[src/rtl/tohost_monitor_pkg.sv]
// rtl/tohost_monitor_pkg.sv - shared constants, state codes and tohost hit decode
package tohost_monitor_pkg;

    localparam logic [31:0] DEFAULT_TOHOST_ADDR = 32'h0000_1000;
    localparam logic [31:0] TOHOST_PASS         = 32'd1;

    typedef logic [2:0] state_t;

    localparam state_t ST_IDLE    = 3'd0;
    localparam state_t ST_RUN     = 3'd1;
    localparam state_t ST_PASS    = 3'd2;
    localparam state_t ST_FAIL    = 3'd3;
    localparam state_t ST_TIMEOUT = 3'd4;

    // Word-granular compare; only full-word stores count as a tohost write.
    function automatic logic tohost_hit(input logic        we,
                                        input logic [29:0] addr_word,
                                        input logic [3:0]  be,
                                        input logic [29:0] base_word);
        return we && (addr_word == base_word) && (be == 4'hF);
    endfunction

endpackage

[src/rtl/sat_counter.sv]
// rtl/sat_counter.sv - saturating up-counter with synchronous clear
module sat_counter #(
    parameter int W = 32
) (
    input  logic         clk,
    input  logic         rst,
    input  logic         clr,
    input  logic         inc,
    output logic [W-1:0] q
);

    always_ff @(posedge clk or negedge rst) begin
        if (!rst) begin
            q <= '0;
        end else if (clr) begin
            q <= '0;
        end else if (inc && (q != '1)) begin
            q <= q + W'(1);
        end
    end

endmodule

[src/rtl/tohost_monitor.sv]
// rtl/tohost_monitor.sv - snoops riscv-tests tohost stores and registers a verdict
module tohost_monitor
    import tohost_monitor_pkg::*;
#(
    parameter logic [31:0] TOHOST_ADDR = DEFAULT_TOHOST_ADDR,
    parameter int          MAX_CYCLES  = 5000,
    parameter int          CNT_W       = 32
) (
    input  logic             clk,
    input  logic             rst,
    input  logic             start,
    input  logic             clear,
    input  logic             mem_we,
    input  logic [31:0]      mem_addr,
    input  logic [31:0]      mem_wdata,
    input  logic [3:0]       mem_be,
    input  logic             retire,
    output logic             halt,
    output logic             done,
    output logic             pass,
    output logic             fail,
    output logic             timeout,
    output logic [30:0]      test_num,
    output logic [CNT_W-1:0] cycle_count,
    output logic [CNT_W-1:0] retire_count
);

    localparam logic [CNT_W-1:0] WD_LAST = CNT_W'(MAX_CYCLES - 1);

    state_t      state, state_n;
    logic [30:0] test_num_n;
    logic        hit;
    logic        running;
    logic        unused_addr_bits;

    assign unused_addr_bits = ^mem_addr[1:0];
    assign hit     = tohost_hit(mem_we, mem_addr[31:2], mem_be, TOHOST_ADDR[31:2]);
    assign running = (state == ST_RUN);

    // A hit with a decodable verdict outranks the watchdog in the same cycle.
    always_comb begin
        state_n    = state;
        test_num_n = test_num;
        if (clear) begin
            state_n    = ST_IDLE;
            test_num_n = '0;
        end else begin
            case (state)
                ST_IDLE: begin
                    if (start) state_n = ST_RUN;
                end
                ST_RUN: begin
                    if (hit && (mem_wdata == TOHOST_PASS)) begin
                        state_n = ST_PASS;
                    end else if (hit && mem_wdata[0]) begin
                        state_n    = ST_FAIL;
                        test_num_n = mem_wdata[31:1];
                    end else if (cycle_count == WD_LAST) begin
                        state_n = ST_TIMEOUT;
                    end
                end
                default: ;
            endcase
        end
    end

    always_ff @(posedge clk or negedge rst) begin
        if (!rst) begin
            state    <= ST_IDLE;
            test_num <= '0;
        end else begin
            state    <= state_n;
            test_num <= test_num_n;
        end
    end

    assign pass    = (state == ST_PASS);
    assign fail    = (state == ST_FAIL);
    assign timeout = (state == ST_TIMEOUT);
    assign done    = pass | fail | timeout;
    assign halt    = done;

    sat_counter #(.W(CNT_W)) u_cycle_cnt (
        .clk (clk),
        .rst (rst),
        .clr (clear),
        .inc (running),
        .q   (cycle_count)
    );

    sat_counter #(.W(CNT_W)) u_retire_cnt (
        .clk (clk),
        .rst (rst),
        .clr (clear),
        .inc (running && retire),
        .q   (retire_count)
    );

endmodule
[config.mk]
export PLATFORM = asap7
export DESIGN_NAME = tohost_monitor
export DESIGN_NICKNAME = d
export VERILOG_FILES = /design/src/rtl/tohost_monitor_pkg.sv /design/src/rtl/sat_counter.sv /design/src/rtl/tohost_monitor.sv
export SDC_FILE = /design/constraint.sdc
export NUM_CORES = 1
export LEC_CHECK = 0
export BUFFER_PORTS_ARGS = -buffer_cell BUFx2_ASAP7_75t_R
export CORE_UTILIZATION = 35
export CORNER = BC
export DETAILED_ROUTE_END_ITERATION = 8
export PLACE_DENSITY = 0.69
export RECOVER_POWER = 50
export SETUP_SLACK_MARGIN = 20.0
export SLEW_MARGIN = 20
export SYNTH_ARGS = -nofsm -noshare
export SYNTH_HDL_FRONTEND = slang
export SYNTH_SLANG_ARGS = --single-unit
[constraint.sdc]
# times in ps, capacitances in fF
create_clock -name clk -period 300 [get_ports clk]
set_clock_uncertainty 20 [all_clocks]
set_input_delay 15 -clock clk [delete_from_list [all_inputs] [get_ports clk]]
set_output_delay 15 -clock clk [all_outputs]
set_load 2 [all_outputs]
# After elaboration in Yosys (flattened, before gate mapping)
# Index checks and enable logic that the tools add are counted.
[op_classes]
addsub = 2
n_reduce_logical = 15
n_eq_ne = 13
bitwise = 2
mux = 14
[op_table]
columns = ["operator", "n"]
rows = [
  ["$mux W32", 4],
  ["$mux W31", 4],
  ["$add A32 B1 Y32 const B", 2],
  ["$ne A32 B32 Y1 const B", 2],
  ["$eq A32 B1 Y1 const B", 1],
  ["$eq A32 B13 Y1 const B", 1],
  ["$eq A30 B11 Y1 const B", 1],
  ["$mux W3", 5],
  ["$reduce_bool A2 Y1", 4],
  ["$logic_and A1 B1 Y1", 7],
  ["$eq A3 B2 Y1 const B", 2],
  ["$pmux W3 S2", 1],
  ["$reduce_and A3 Y1", 2],
  ["$ne A5 B2 Y1 const B", 1],
  ["$eq A4 B4 Y1 const B", 1],
  ["$eq A3 B1 Y1 const B", 1],
  ["$eq A3 B3 Y1 const B", 1],
  ["$logic_not A3 Y1", 1],
  ["$ne A3 B3 Y1 const B", 1],
  ["$reduce_bool A3 Y1", 1],
  ["$ne A2 B2 Y1 const B", 1],
  ["$or A1 B1 Y1", 2],
]
[totals]
register_bits = 98
inputBits = 74
elab_cells = 50
output_inout_bits = 100

# Longest topological paths before layout
# Gate-level depths: netlist (run 1).
[logic_depth]
word_depth = 8
ltp_mapped = 8
mapped_depth_nobuf = 6

# Modules after synthesis
# Synthesis (run 1) repeated with hierarchy kept, for this count alone.
[unflattened]
hier_cells = 651
hier_area_um2 = 87.407
[by_module_without_submodules]
columns = ["mod", "cells_each", "seq_area_each_um2", "area_per_inst_um2", "instances"]
rows = [
  ["sat_counter", 218, 12.131, 29.816, 2],
  ["tohost_monitor", 215, 12.889, 27.775, 1],
]

# Worst setup path after synthesis (run 1)
# No wires, ideal clock.
[synth_path]
path_type = "register to register"
start = "register u_cycle_cnt.q[8]"
end = "register u_cycle_cnt.q[27]"
setup_ps = 14.7
stages_incl_launch_ff = 8
synth_period_minus_slack_ps = 273.0
required_time_ps = 265.3
path_buffers = 1
slack_ps = 27.0
arrival_time_ps = 238.3
cell_sequence = "DFFASRHQNx1 -> OR4x2 -> OR5x1 -> OR3x2 -> OAI21x1 -> BUFx6f -> AO21x1 -> OA21x2"
[synth_between]
elab_chain_cells = 3
elab_cells_between_ends = 6
classes_between = "1 x add/sub; 1 x eq/ne; 2 x mux; 2 x reduce/logical"
[synth_rtl]
columns = ["element", "line_no", "rtl"]
rows = [
  ["start: declaration", "sat_counter.sv:9", "output logic [W-1:0] q"],
  ["start signal: assignment", "sat_counter.sv:18", "q <= q + W'(1);"],
  ["$add A32 B1 Y32 or $ne A32 B32 Y1 (tied branches)", "sat_counter.sv:18, sat_counter.sv:17", ""],
  ["$mux W32 or $logic_and A1 B1 Y1 (tied branches)", "sat_counter.sv:17", "end else if (inc && (q != '1)) begin"],
  ["$mux W32 or $reduce_bool A2 Y1 (tied branches)", "n/a", ""],
]
# Several ways; a longest one is shown, not always the timed one. The select of a mux whose other input is x is not followed.
# A chain may end at the register's enable or synchronous reset.

# Final worst setup path (run 1)
[layout_path]
start = "register u_retire_cnt.q[19]"
end = "register u_retire_cnt.q[27]"
[layout_between]
elab_chain_cells = 3
elab_cells_between_ends = 6
classes_between = "1 x add/sub; 1 x eq/ne; 2 x mux; 2 x reduce/logical"
[layout_rtl]
columns = ["element", "line_no"]
rows = [
  ["start: declaration", "sat_counter.sv:9"],
  ["start signal: assignment", "sat_counter.sv:18"],
  ["$add A32 B1 Y32 or $ne A32 B32 Y1 (tied branches)", "sat_counter.sv:18, sat_counter.sv:17"],
  ["$mux W32 or $logic_and A1 B1 Y1 (tied branches)", "sat_counter.sv:17"],
  ["$mux W32 or $reduce_bool A2 Y1 (tied branches)", "n/a"],
]
# Several ways; a longest one is shown, not always the timed one. The select of a mux whose other input is x is not followed.

==> out/qor.txt, run 1 <==
outcome: completed
wire length per cell: 1.94 µm
area of the die: 297 µm²
sequential cell area fraction in the yosys report: 45.8%
min Tclk post-route: 277 ps
worst path cell trace: OR5x1, OR4x1, OA31x2, BUFx3, AND4x1, XNOR2x2, AND2x2
final slew viol count: 0
Vias: 7498
HPWL Detailed: 1.51 mm
slowest CP cell: DFFASRHQNx1
Worst EP required: 317 ps
Synth top cells by count: INVx1, DFFASRHQNx1, OR4x1, AO22x1, AO21x1
WP data arrival: 294 ps
largest family of logic cells by synthesized area: simple AND/OR/NAND/NOR gates
Worst-Skew Late Latency: 53 ps
first-pass GRT wire length: 3.44 mm
# rows: 56
Final Hold Viols: 0
cell with the most instances after synthesis: INVx1
compound-cell area share of the yosys netlist: 17.4%
# setup viols final: 0
crit end category: register
Area contributors post-synth: DFFASRHQNx1, INVx1, AO22x1
post-route ant nets: 0
proportion of layout cells with a drive suffix above 1: 44.7%
GRT overflow: 0
area leader, netlist: DFFASRHQNx1
Mapped Cells: 574
Max Cap Viol: 0
startpoint types: register
Min-Delay Path Class: in -> reg
DIE WIDTH: 17.2 µm
slowest stage delay, CP: 53 ps
First-pass DRT Iterations: 4
core area: 229 µm²
crit-path leading delay family: simple AND/OR/NAND/NOR gates
Fillers: 1161
Power Dens Cells: 7480 mW/mm²
simple-gate portion of the synthesized area: 24.9%
XOR/XNOR Fraction of Synth Area: 3.57%
fin nets: 1088
ys async rst share: 100%
n_diodes: 0
setup TNS: 0 ps
crit path kind: reg -> reg
Total GRT Usage: 8.89%
pin slew with the least headroom to its limit: 157 ps
post-synthesis adder-cell area fraction: 0%
post-synth top area share: 45.8%
H-tree Lvls: 3
drt first-iter violations: 119
Worst Path Max Fanout: 10
Max clock buf depth: 2
synthesized cell area: 81.2 µm²
TritonCTS clock tree: built
final period utilization: 92.2%
design area: 115 µm²
Sink Count: 98
# port buffers: 171
total leakage power: 59.9 nW
Clock Tree Root: BUFx4
f_max: 3.61 GHz
DR vias/cell: 6.63
GPL Wtd Cong: 0.570
Ports: 174
Finished Core Util: 50.2%
dpl cell area: 102 µm²
Synth cell types: 41
Synth Warn #: 1
RSZ-0062 raised after global routing: false
Critical path buffers and inverters: 1
Yosys reg bits: 98
clock-pin slew on the worst setup and hold paths: 30 ps
die height: 17.2 µm
Slew headroom: 50.8%
number of global-route vias before repair: 6984
Num CTS Buffers: 9
P&R area growth vs syn: 41.7%
drt total wl: 2.20 mm
largest net degree at the start of global routing: 46
Primary FF master, synth: DFFASRHQNx1
initial core utilization: 35.4%
syn_area_per_cell: 0.141 µm²
peak supply drop: 2270 µV
DRC viols: 0
==> registers in the layout, summed over array words and instances, names as in the netlist <==
register / cells
u_cycle_cnt.q: 32
u_retire_cnt.q: 32
test_num: 31
state: 3
==> metrics by stage <==
step	worst slack, ps	hold WS [ps]	instances	power (mW)
2_1_floorplan	27.0	-21.9	671	0.472
3_3_place_gp	20.5	9.57	964	0.528
3_5_place_dp	17.9	10.1	964	0.529
4_1_cts	20.1	0.0431	1123	0.860
5_1_grt	20.5	0.442	1131	0.894
6_report	23.3	2.24	1131	0.861
==> cells in the final DEF (no fill, tap or decap), drive strengths merged, types with 14 or more instances in the layout <==
| cell type | instances |
|---|---|
| AND4 | 15 |
| XNOR2 | 18 |
| AO21 | 27 |
| INV | 116 |
| DFFASRHQN | 98 |
| NOR2 | 26 |
| OR5 | 19 |
| OR3 | 31 |
| OA21 | 14 |
| AO22 | 32 |
| AND2 | 21 |
| TIEHI | 98 |
| BUF | 363 |
| OR4 | 41 |
| AND3 | 23 |
| OAI21 | 19 |
==> worst paths after layout <==
path,startpoint,cells past startpoint,slack (ps),end
worst min-delay path,mem_wdata[19],6,2,test_num[18]$_DFFE_PN0P_
worst min register to register,u_retire_cnt.q[31]$_DFFE_PN0P_,1,24,u_retire_cnt.q[31]$_DFFE_PN0P_
worst max register to register,u_retire_cnt.q[19]$_DFFE_PN0P_,7,23,u_retire_cnt.q[27]$_DFFE_PN0P_
min in group asynchronous,rst,6,16,u_retire_cnt.q[20]$_DFFE_PN0P_
worst max-delay path,u_retire_cnt.q[19]$_DFFE_PN0P_,7,23,u_retire_cnt.q[27]$_DFFE_PN0P_
max in group asynchronous,rst,7,177,u_retire_cnt.q[31]$_DFFE_PN0P_
==> report_power, final <==
group / switching [mW] / internal, mW / leakage, nW / total, mW
logic: 0.147 / 0.118 / 48.8 / 0.265
registers: 0.0117 / 0.285 / 9.76 / 0.297
clock network: 0.186 / 0.114 / 1.40 / 0.300
==> kinds of logic after synthesis <==
kind of cell / after synthesis
compound gates: 119
xor+xnor: 18
flops: 98
buf+inv: 132
other cells: 1
simple gates: 206
==> what timing repair did <==
item / in CTS / in global routing
resized for setup: 1 / 1
endpoints found under the setup margin: 4 / 11
endpoints found under the hold margin: 75 / 5
pin swaps: 0 / 3
hold buffers: 141 / 1
setup buffers: 2 / 7
==> final cells by class <==
type                            count  area, µm²  share of cell area (%)
Clock inverter                      5      0.758                   0.659
Timing Repair Buffer              352       26.3                    22.8
Tap cell                          112       3.27                    2.84
Inverter                          112       4.91                    4.27
Multi-Input combinational cell    343       37.2                    32.3
Sequential cell                    98       37.1                    32.3
Clock buffer                       11       1.22                    1.06
Tie cell                           98       4.29                    3.72
==> worst register-to-register path, stage delays in order (launching register included) <==
cell and delay [ps]:
DFFASRHQNx1 53, OR5x1 43, OR4x1 36, OA31x2 29
BUFx3 25, AND4x1 20, XNOR2x2 22, AND2x2 14
==> metal layers <==
layer | part of all wire [%] | up-vias | global-route usage, % | wire length [µm]
M3 | 48 | 533 | 17.8 | 1060
M1 | - | 2786 | - | -
M4 | 11 | 125 | 2.63 | 241
M5 | 4.6 | 2 | 2.83 | 100
M7 | 0 | - | 0 | 0
M2 | 36 | 4052 | 20.3 | 789
M6 | 0 | 0 | 0 | 0
Note: power is estimated with default switching activity, not from simulation.
==> inputs of run 2 (changes only) <==
==> constraint.sdc (replaced) <==
# times in ps, capacitances in fF
create_clock -name clk -period 300 [get_ports clk]
set_clock_uncertainty 20 [all_clocks]
set_input_delay 60 -clock clk [delete_from_list [all_inputs] [get_ports clk]]
set_output_delay 60 -clock clk [all_outputs]
set_load 2 [all_outputs]
==> run 2 against run 1 <==
Effect of this change: maximum frequency rose by 0.33%; combinational power fell by 6%; sequential share of layout area rose by 2.2 points; via count fell by 7.5%; design area fell by 6.4%; wire length fell by 8.4%; final cell count fell by 9.5%; flip-flop and latch count did not move; critical endpoint is now u_retire_cnt.q[17]$_DFFE_PN0P_; largest power group unchanged.
==> out/qor.txt, run 2 (synthesized netlist as in run 1, its figures left out) <==
outcome: completed
Max Cap Viol: 0
final slew viol count: 0
peak supply drop: 2730 µV
TritonCTS clock tree: built
Slew headroom: 39.9%
post-route ant nets: 0
first-pass GRT wire length: 3.15 mm
Min-Delay Path Class: in -> async
area of the die: 297 µm²
proportion of layout cells with a drive suffix above 1: 38.4%
fin nets: 980
largest registers: u_cycle_cnt.q (32), u_retire_cnt.q (32), test_num (31)
Ports: 174
P&R area growth vs syn: 32.7%
most frequent cells in the layout: BUFx2, INVx1, DFFASRHQNx1, TIEHIx1, OR4x1
GRT overflow: 0
Total GRT Usage: 8.07%
dpl cell area: 102 µm²
crit end category: register
GPL Wtd Cong: 0.565
DRC viols: 0
Final Hold Viols: 0
Max clock buf depth: 2
design area: 108 µm²
H-tree Lvls: 3
wire length per cell: 1.96 µm
f_max: 3.63 GHz
drt total wl: 2.01 mm
Fillers: 1192
die height: 17.2 µm
# port buffers: 171
First-pass DRT Iterations: 3
Worst Reg-to-Reg Cells: 7
Vias: 6936
pin slew with the least headroom to its limit: 192 ps
Crit Reg-Reg Startpoint: u_retire_cnt.q[9]$_DFFE_PN0P_
# rows: 56
worst r2r dst: u_retire_cnt.q[17]$_DFFE_PN0P_
final period utilization: 91.9%
Worst Path Max Fanout: 7
core area: 229 µm²
RSZ-0062 raised after global routing: true
number of global-route vias before repair: 6436
Power Dens Cells: 7830 mW/mm²
crit path kind: reg -> reg
total power draw: 0.844 mW
Sink Count: 98
reg-to-reg slack, setup: 24 ps
HPWL Detailed: 1.53 mm
Worst EP required: 317 ps
drt first-iter violations: 116
DR vias/cell: 6.78
DIE WIDTH: 17.2 µm
setup TNS: 0 ps
n_diodes: 0
largest net degree at the start of global routing: 53
Worst-Skew Late Latency: 52 ps
startpoint types: register
clock-pin slew on the worst setup and hold paths: 25 ps
total leakage power: 54.5 nW
min Tclk post-route: 276 ps
Num CTS Buffers: 9
fin cells: 1023
initial core utilization: 35.4%
Clock Tree Root: BUFx4
# setup viols final: 0
cell count after placement: 967
commonest non-fill, non-tap cell in the layout: BUFx2
WP data arrival: 293 ps
[run 2: per-layer routing]
| layer | wire, µm | vias up | track usage (%) |
|---|---|---|---|
| M7 | 0 | - | 0 |
| M6 | 0 | 0 | 0 |
| M5 | 95 | 0 | 2.76 |
| M4 | 191 | 117 | 2.25 |
| M3 | 952 | 459 | 15.6 |
| M2 | 771 | 3790 | 19.1 |
| M1 | - | 2570 | - |
[run 2: layout make-up]
type / instances / area, µm² / share of cell area, %
clock buffer: 10 / 1.09 / 1.01
clock inverter: 6 / 1.11 / 1.03
inverter: 112 / 4.91 / 4.56
multi-input combinational: 343 / 37.3 / 34.6
sequential: 98 / 37.1 / 34.5
tap: 112 / 3.27 / 3.03
tie: 98 / 4.29 / 3.98
timing repair buffer: 244 / 18.6 / 17.3
[run 2: worst max-delay path, stage by stage (launching register included)]
cell	delay (ps)
DFFASRHQNx1	51
OR4x1	35
OR5x1	49
OA31x2	32
BUFx6f	19
AND4x1	17
XNOR2x2	21
AND2x2	14
[run 2: worst max path at each step]
stage,start,end,slack [ps],depth (start not counted)
finish,u_retire_cnt.q[9]$_DFFE_PN0P_,u_retire_cnt.q[17]$_DFFE_PN0P_,24,7
global route,u_retire_cnt.q[10]$_DFFE_PN0P_,u_retire_cnt.q[17]$_DFFE_PN0P_,18,7
CTS,u_retire_cnt.q[10]$_DFFE_PN0P_,u_retire_cnt.q[17]$_DFFE_PN0P_,20,7
detailed placement,mem_addr[10],test_num[11]$_DFFE_PN0P_,10,8
global placement,mem_addr[10],test_num[8]$_DFFE_PN0P_,12,8
floorplan,u_cycle_cnt.q[8]$_DFFE_PN0P_,u_cycle_cnt.q[27]$_DFFE_PN0P_,27,7
[run 2: repair_timing]
action | CTS | global route
gates resized for setup | 1 | 3
hold buffers | 33 | 0
setup endpoints to repair | 5 | 16
hold endpoints to repair | 34 | 0
pin swaps | 0 | 4
setup buffers | 2 | 5
[run 2: per-stage QoR]
stage	utilization (%)	worst slack (ps)	hold WS, ps
after floorplan	-	27.0	19.7
after global placement	44.7	11.9	23.1
after detailed placement	44.7	10.5	23.5
after CTS	46.8	19.6	4.09
after global routing	47.0	17.8	2.93
final	47.0	24.3	3.83
[run 2: power by group]
part,leakage [nW],switching (mW),internal (mW)
clock,1.39,0.196,0.107
sequential,9.76,0.00864,0.285
combinational,43.3,0.144,0.103
total,54.5,0.348,0.495
==> inputs of run 3 (changes only) <==
--- a/config.mk
+++ b/config.mk
@@ -6,10 +6,10 @@
 export NUM_CORES = 1
 export LEC_CHECK = 0
 export BUFFER_PORTS_ARGS = -buffer_cell BUFx2_ASAP7_75t_R
-export CORE_UTILIZATION = 35
+export CORE_UTILIZATION = 54
 export CORNER = BC
 export DETAILED_ROUTE_END_ITERATION = 8
-export PLACE_DENSITY = 0.69
+export PLACE_DENSITY = 0.93
 export RECOVER_POWER = 50
 export SETUP_SLACK_MARGIN = 20.0
 export SLEW_MARGIN = 20
==> run 3 against run 2 <==
Effect of this change: die area fell by 31%; critical path depth did not move; design area fell by 1.6%; worst setup slack got worse by 2.4 ps; total power fell by 5.0%; flip-flop and latch count did not move; hold slack got worse by 2.3 ps; global-route usage rose by 3.3 points; final cell count fell by 3.0%; first-iteration DRC count rose by 47%; via count rose by 1.2%; sequential share of layout area rose by 0.57 points; largest power group is now registers.
==> out/qor.txt, run 3 (synthesized netlist as in run 1, its figures left out) <==
pin slew with the least headroom to its limit: 239 ps
DIE WIDTH: 14.3 µm
HPWL Detailed: 1.49 mm
RSZ-0062 raised after global routing: false
P&R area growth vs syn: 30.6%
n_diodes: 0
register area: 37.1 µm²
First-pass DRT Iterations: 4
final slew viol count: 0
setup TNS: 0 ps
largest net degree at the start of global routing: 71
Final Hold Viols: 0
H-tree Lvls: 3
core area: 148 µm²
# rows: 45
most frequent cells in the layout: BUFx2, INVx1, DFFASRHQNx1, TIEHIx1, OR4x1
WP data arrival: 294 ps
Total GRT Usage: 11.4%
Worst-Skew Late Latency: 51 ps
total leakage power: 53.9 nW
area of the die: 203 µm²
Fillers: 726
first-pass GRT wire length: 3.04 mm
Num CTS Buffers: 9
setup ws final: 21.8 ps
DRC viols: 0
number of global-route vias before repair: 6382
Slew headroom: 25.2%
Max clock buf depth: 2
fin nets: 972
Ports: 174
crit path kind: reg -> reg
Crit Reg-Reg Startpoint: u_retire_cnt.q[8]$_DFFE_PN0P_
die height: 14.3 µm
drt total wl: 1.98 mm
crit end category: register
HP Start: mem_wdata[27]
post-route ant nets: 0
pre-CTS setup slack: 9.72 ps
Power Dens Cells: 7570 mW/mm²
peak supply drop: 2600 µV
crit path launch: u_retire_cnt.q[8]$_DFFE_PN0P_
multi-input logic area: 37.5 µm²
TritonCTS clock tree: built
largest registers: u_cycle_cnt.q (32), u_retire_cnt.q (32), test_num (31)
Worst EP required: 315 ps
DR vias/cell: 7.08
# setup viols final: 0
initial core utilization: 54.8%
Min-Delay Path Class: in -> reg
proportion of layout cells with a drive suffix above 1: 37.9%
GPL Wtd Cong: 0.597
startpoint types: register
Worst Path Max Fanout: 8
Max Cap Viol: 0
# port buffers: 171
min Tclk post-route: 278 ps
outcome: completed
Sink Count: 98
commonest non-fill, non-tap cell in the layout: BUFx2
final period utilization: 92.7%
clock-pin slew on the worst setup and hold paths: 25 ps
Clock Tree Root: BUFx4
wire length per cell: 1.99 µm
Vias: 7019
drt first-iter violations: 170
f_max: 3.60 GHz
GRT overflow: 0
## run 3: what timing repair did
item                       in CTS  in global routing
hold buffers                   14                 12
setup buffers                   1                  8
gates resized for setup         1                  3
hold endpoints to repair       23                 12
setup endpoints to repair       3                 15
pin swaps                       0                  4
cloned                          0                  1
## run 3: final cells by class
| type | count | share of cell area [%] |
|---|---|---|
| clock buffers | 9 | 0.866 |
| clock inverters | 6 | 0.550 |
| inverters | 112 | 4.63 |
| multi-input cells | 344 | 35.4 |
| flip-flops and latches | 98 | 35.0 |
| well taps | 90 | 2.48 |
| tie cells | 98 | 4.04 |
| repair buffers | 235 | 17.0 |
## run 3: worst max-delay path, cell delays in order, from the launching register on
cell and delay [ps]:
DFFASRHQNx1 53, OR4x1 37, OR5x2 49, OA31x2 29, BUFx6f 19, AND4x1 17
XNOR2x2 22, AND2x2 14
## run 3: final timing paths
kind / cells after the start / to / slack [ps]
max: 7 / u_retire_cnt.q[17]$_DFFE_PN0P_ / 22
min: 2 / test_num[26]$_DFFE_PN0P_ / 2
max reg2reg: 7 / u_retire_cnt.q[17]$_DFFE_PN0P_ / 22
min in group asynchronous: 2 / u_cycle_cnt.q[11]$_DFFE_PN0P_ / 2
min reg2reg: 1 / u_retire_cnt.q[31]$_DFFE_PN0P_ / 24
max in group asynchronous: 3 / test_num[17]$_DFFE_PN0P_ / 132
## run 3: stage by stage
stage | utilization [%] | cells | cell area, µm² | hold WS (ps) | power [mW]
after detailed placement | 68.5 | 941 | 102 | 23.5 | 0.530
after CTS | 70.3 | 971 | 104 | 0.0636 | 0.793
after floorplan | - | 671 | 85.4 | 19.7 | 0.472
after global placement | 68.5 | 941 | 102 | 22.3 | 0.528
after global routing | 71.5 | 992 | 106 | -0.671 | 0.827
final | 71.5 | 992 | 106 | 1.51 | 0.802
## run 3: routing by layer
layer	vias up	track usage (%)	wire, µm
M2	3691	25.2	625
M7	-	0	0
M5	0	4.01	100
M3	650	23.3	993
M4	122	3.10	256
M1	2556	-	-
M6	0	0	0
## run 3: report_power, final
| part | switching, mW | total (mW) | internal [mW] |
|---|---|---|---|
| logic | 0.140 | 0.238 | 0.0980 |
| clock network | 0.179 | 0.267 | 0.0877 |
| registers | 0.0123 | 0.297 | 0.285 |
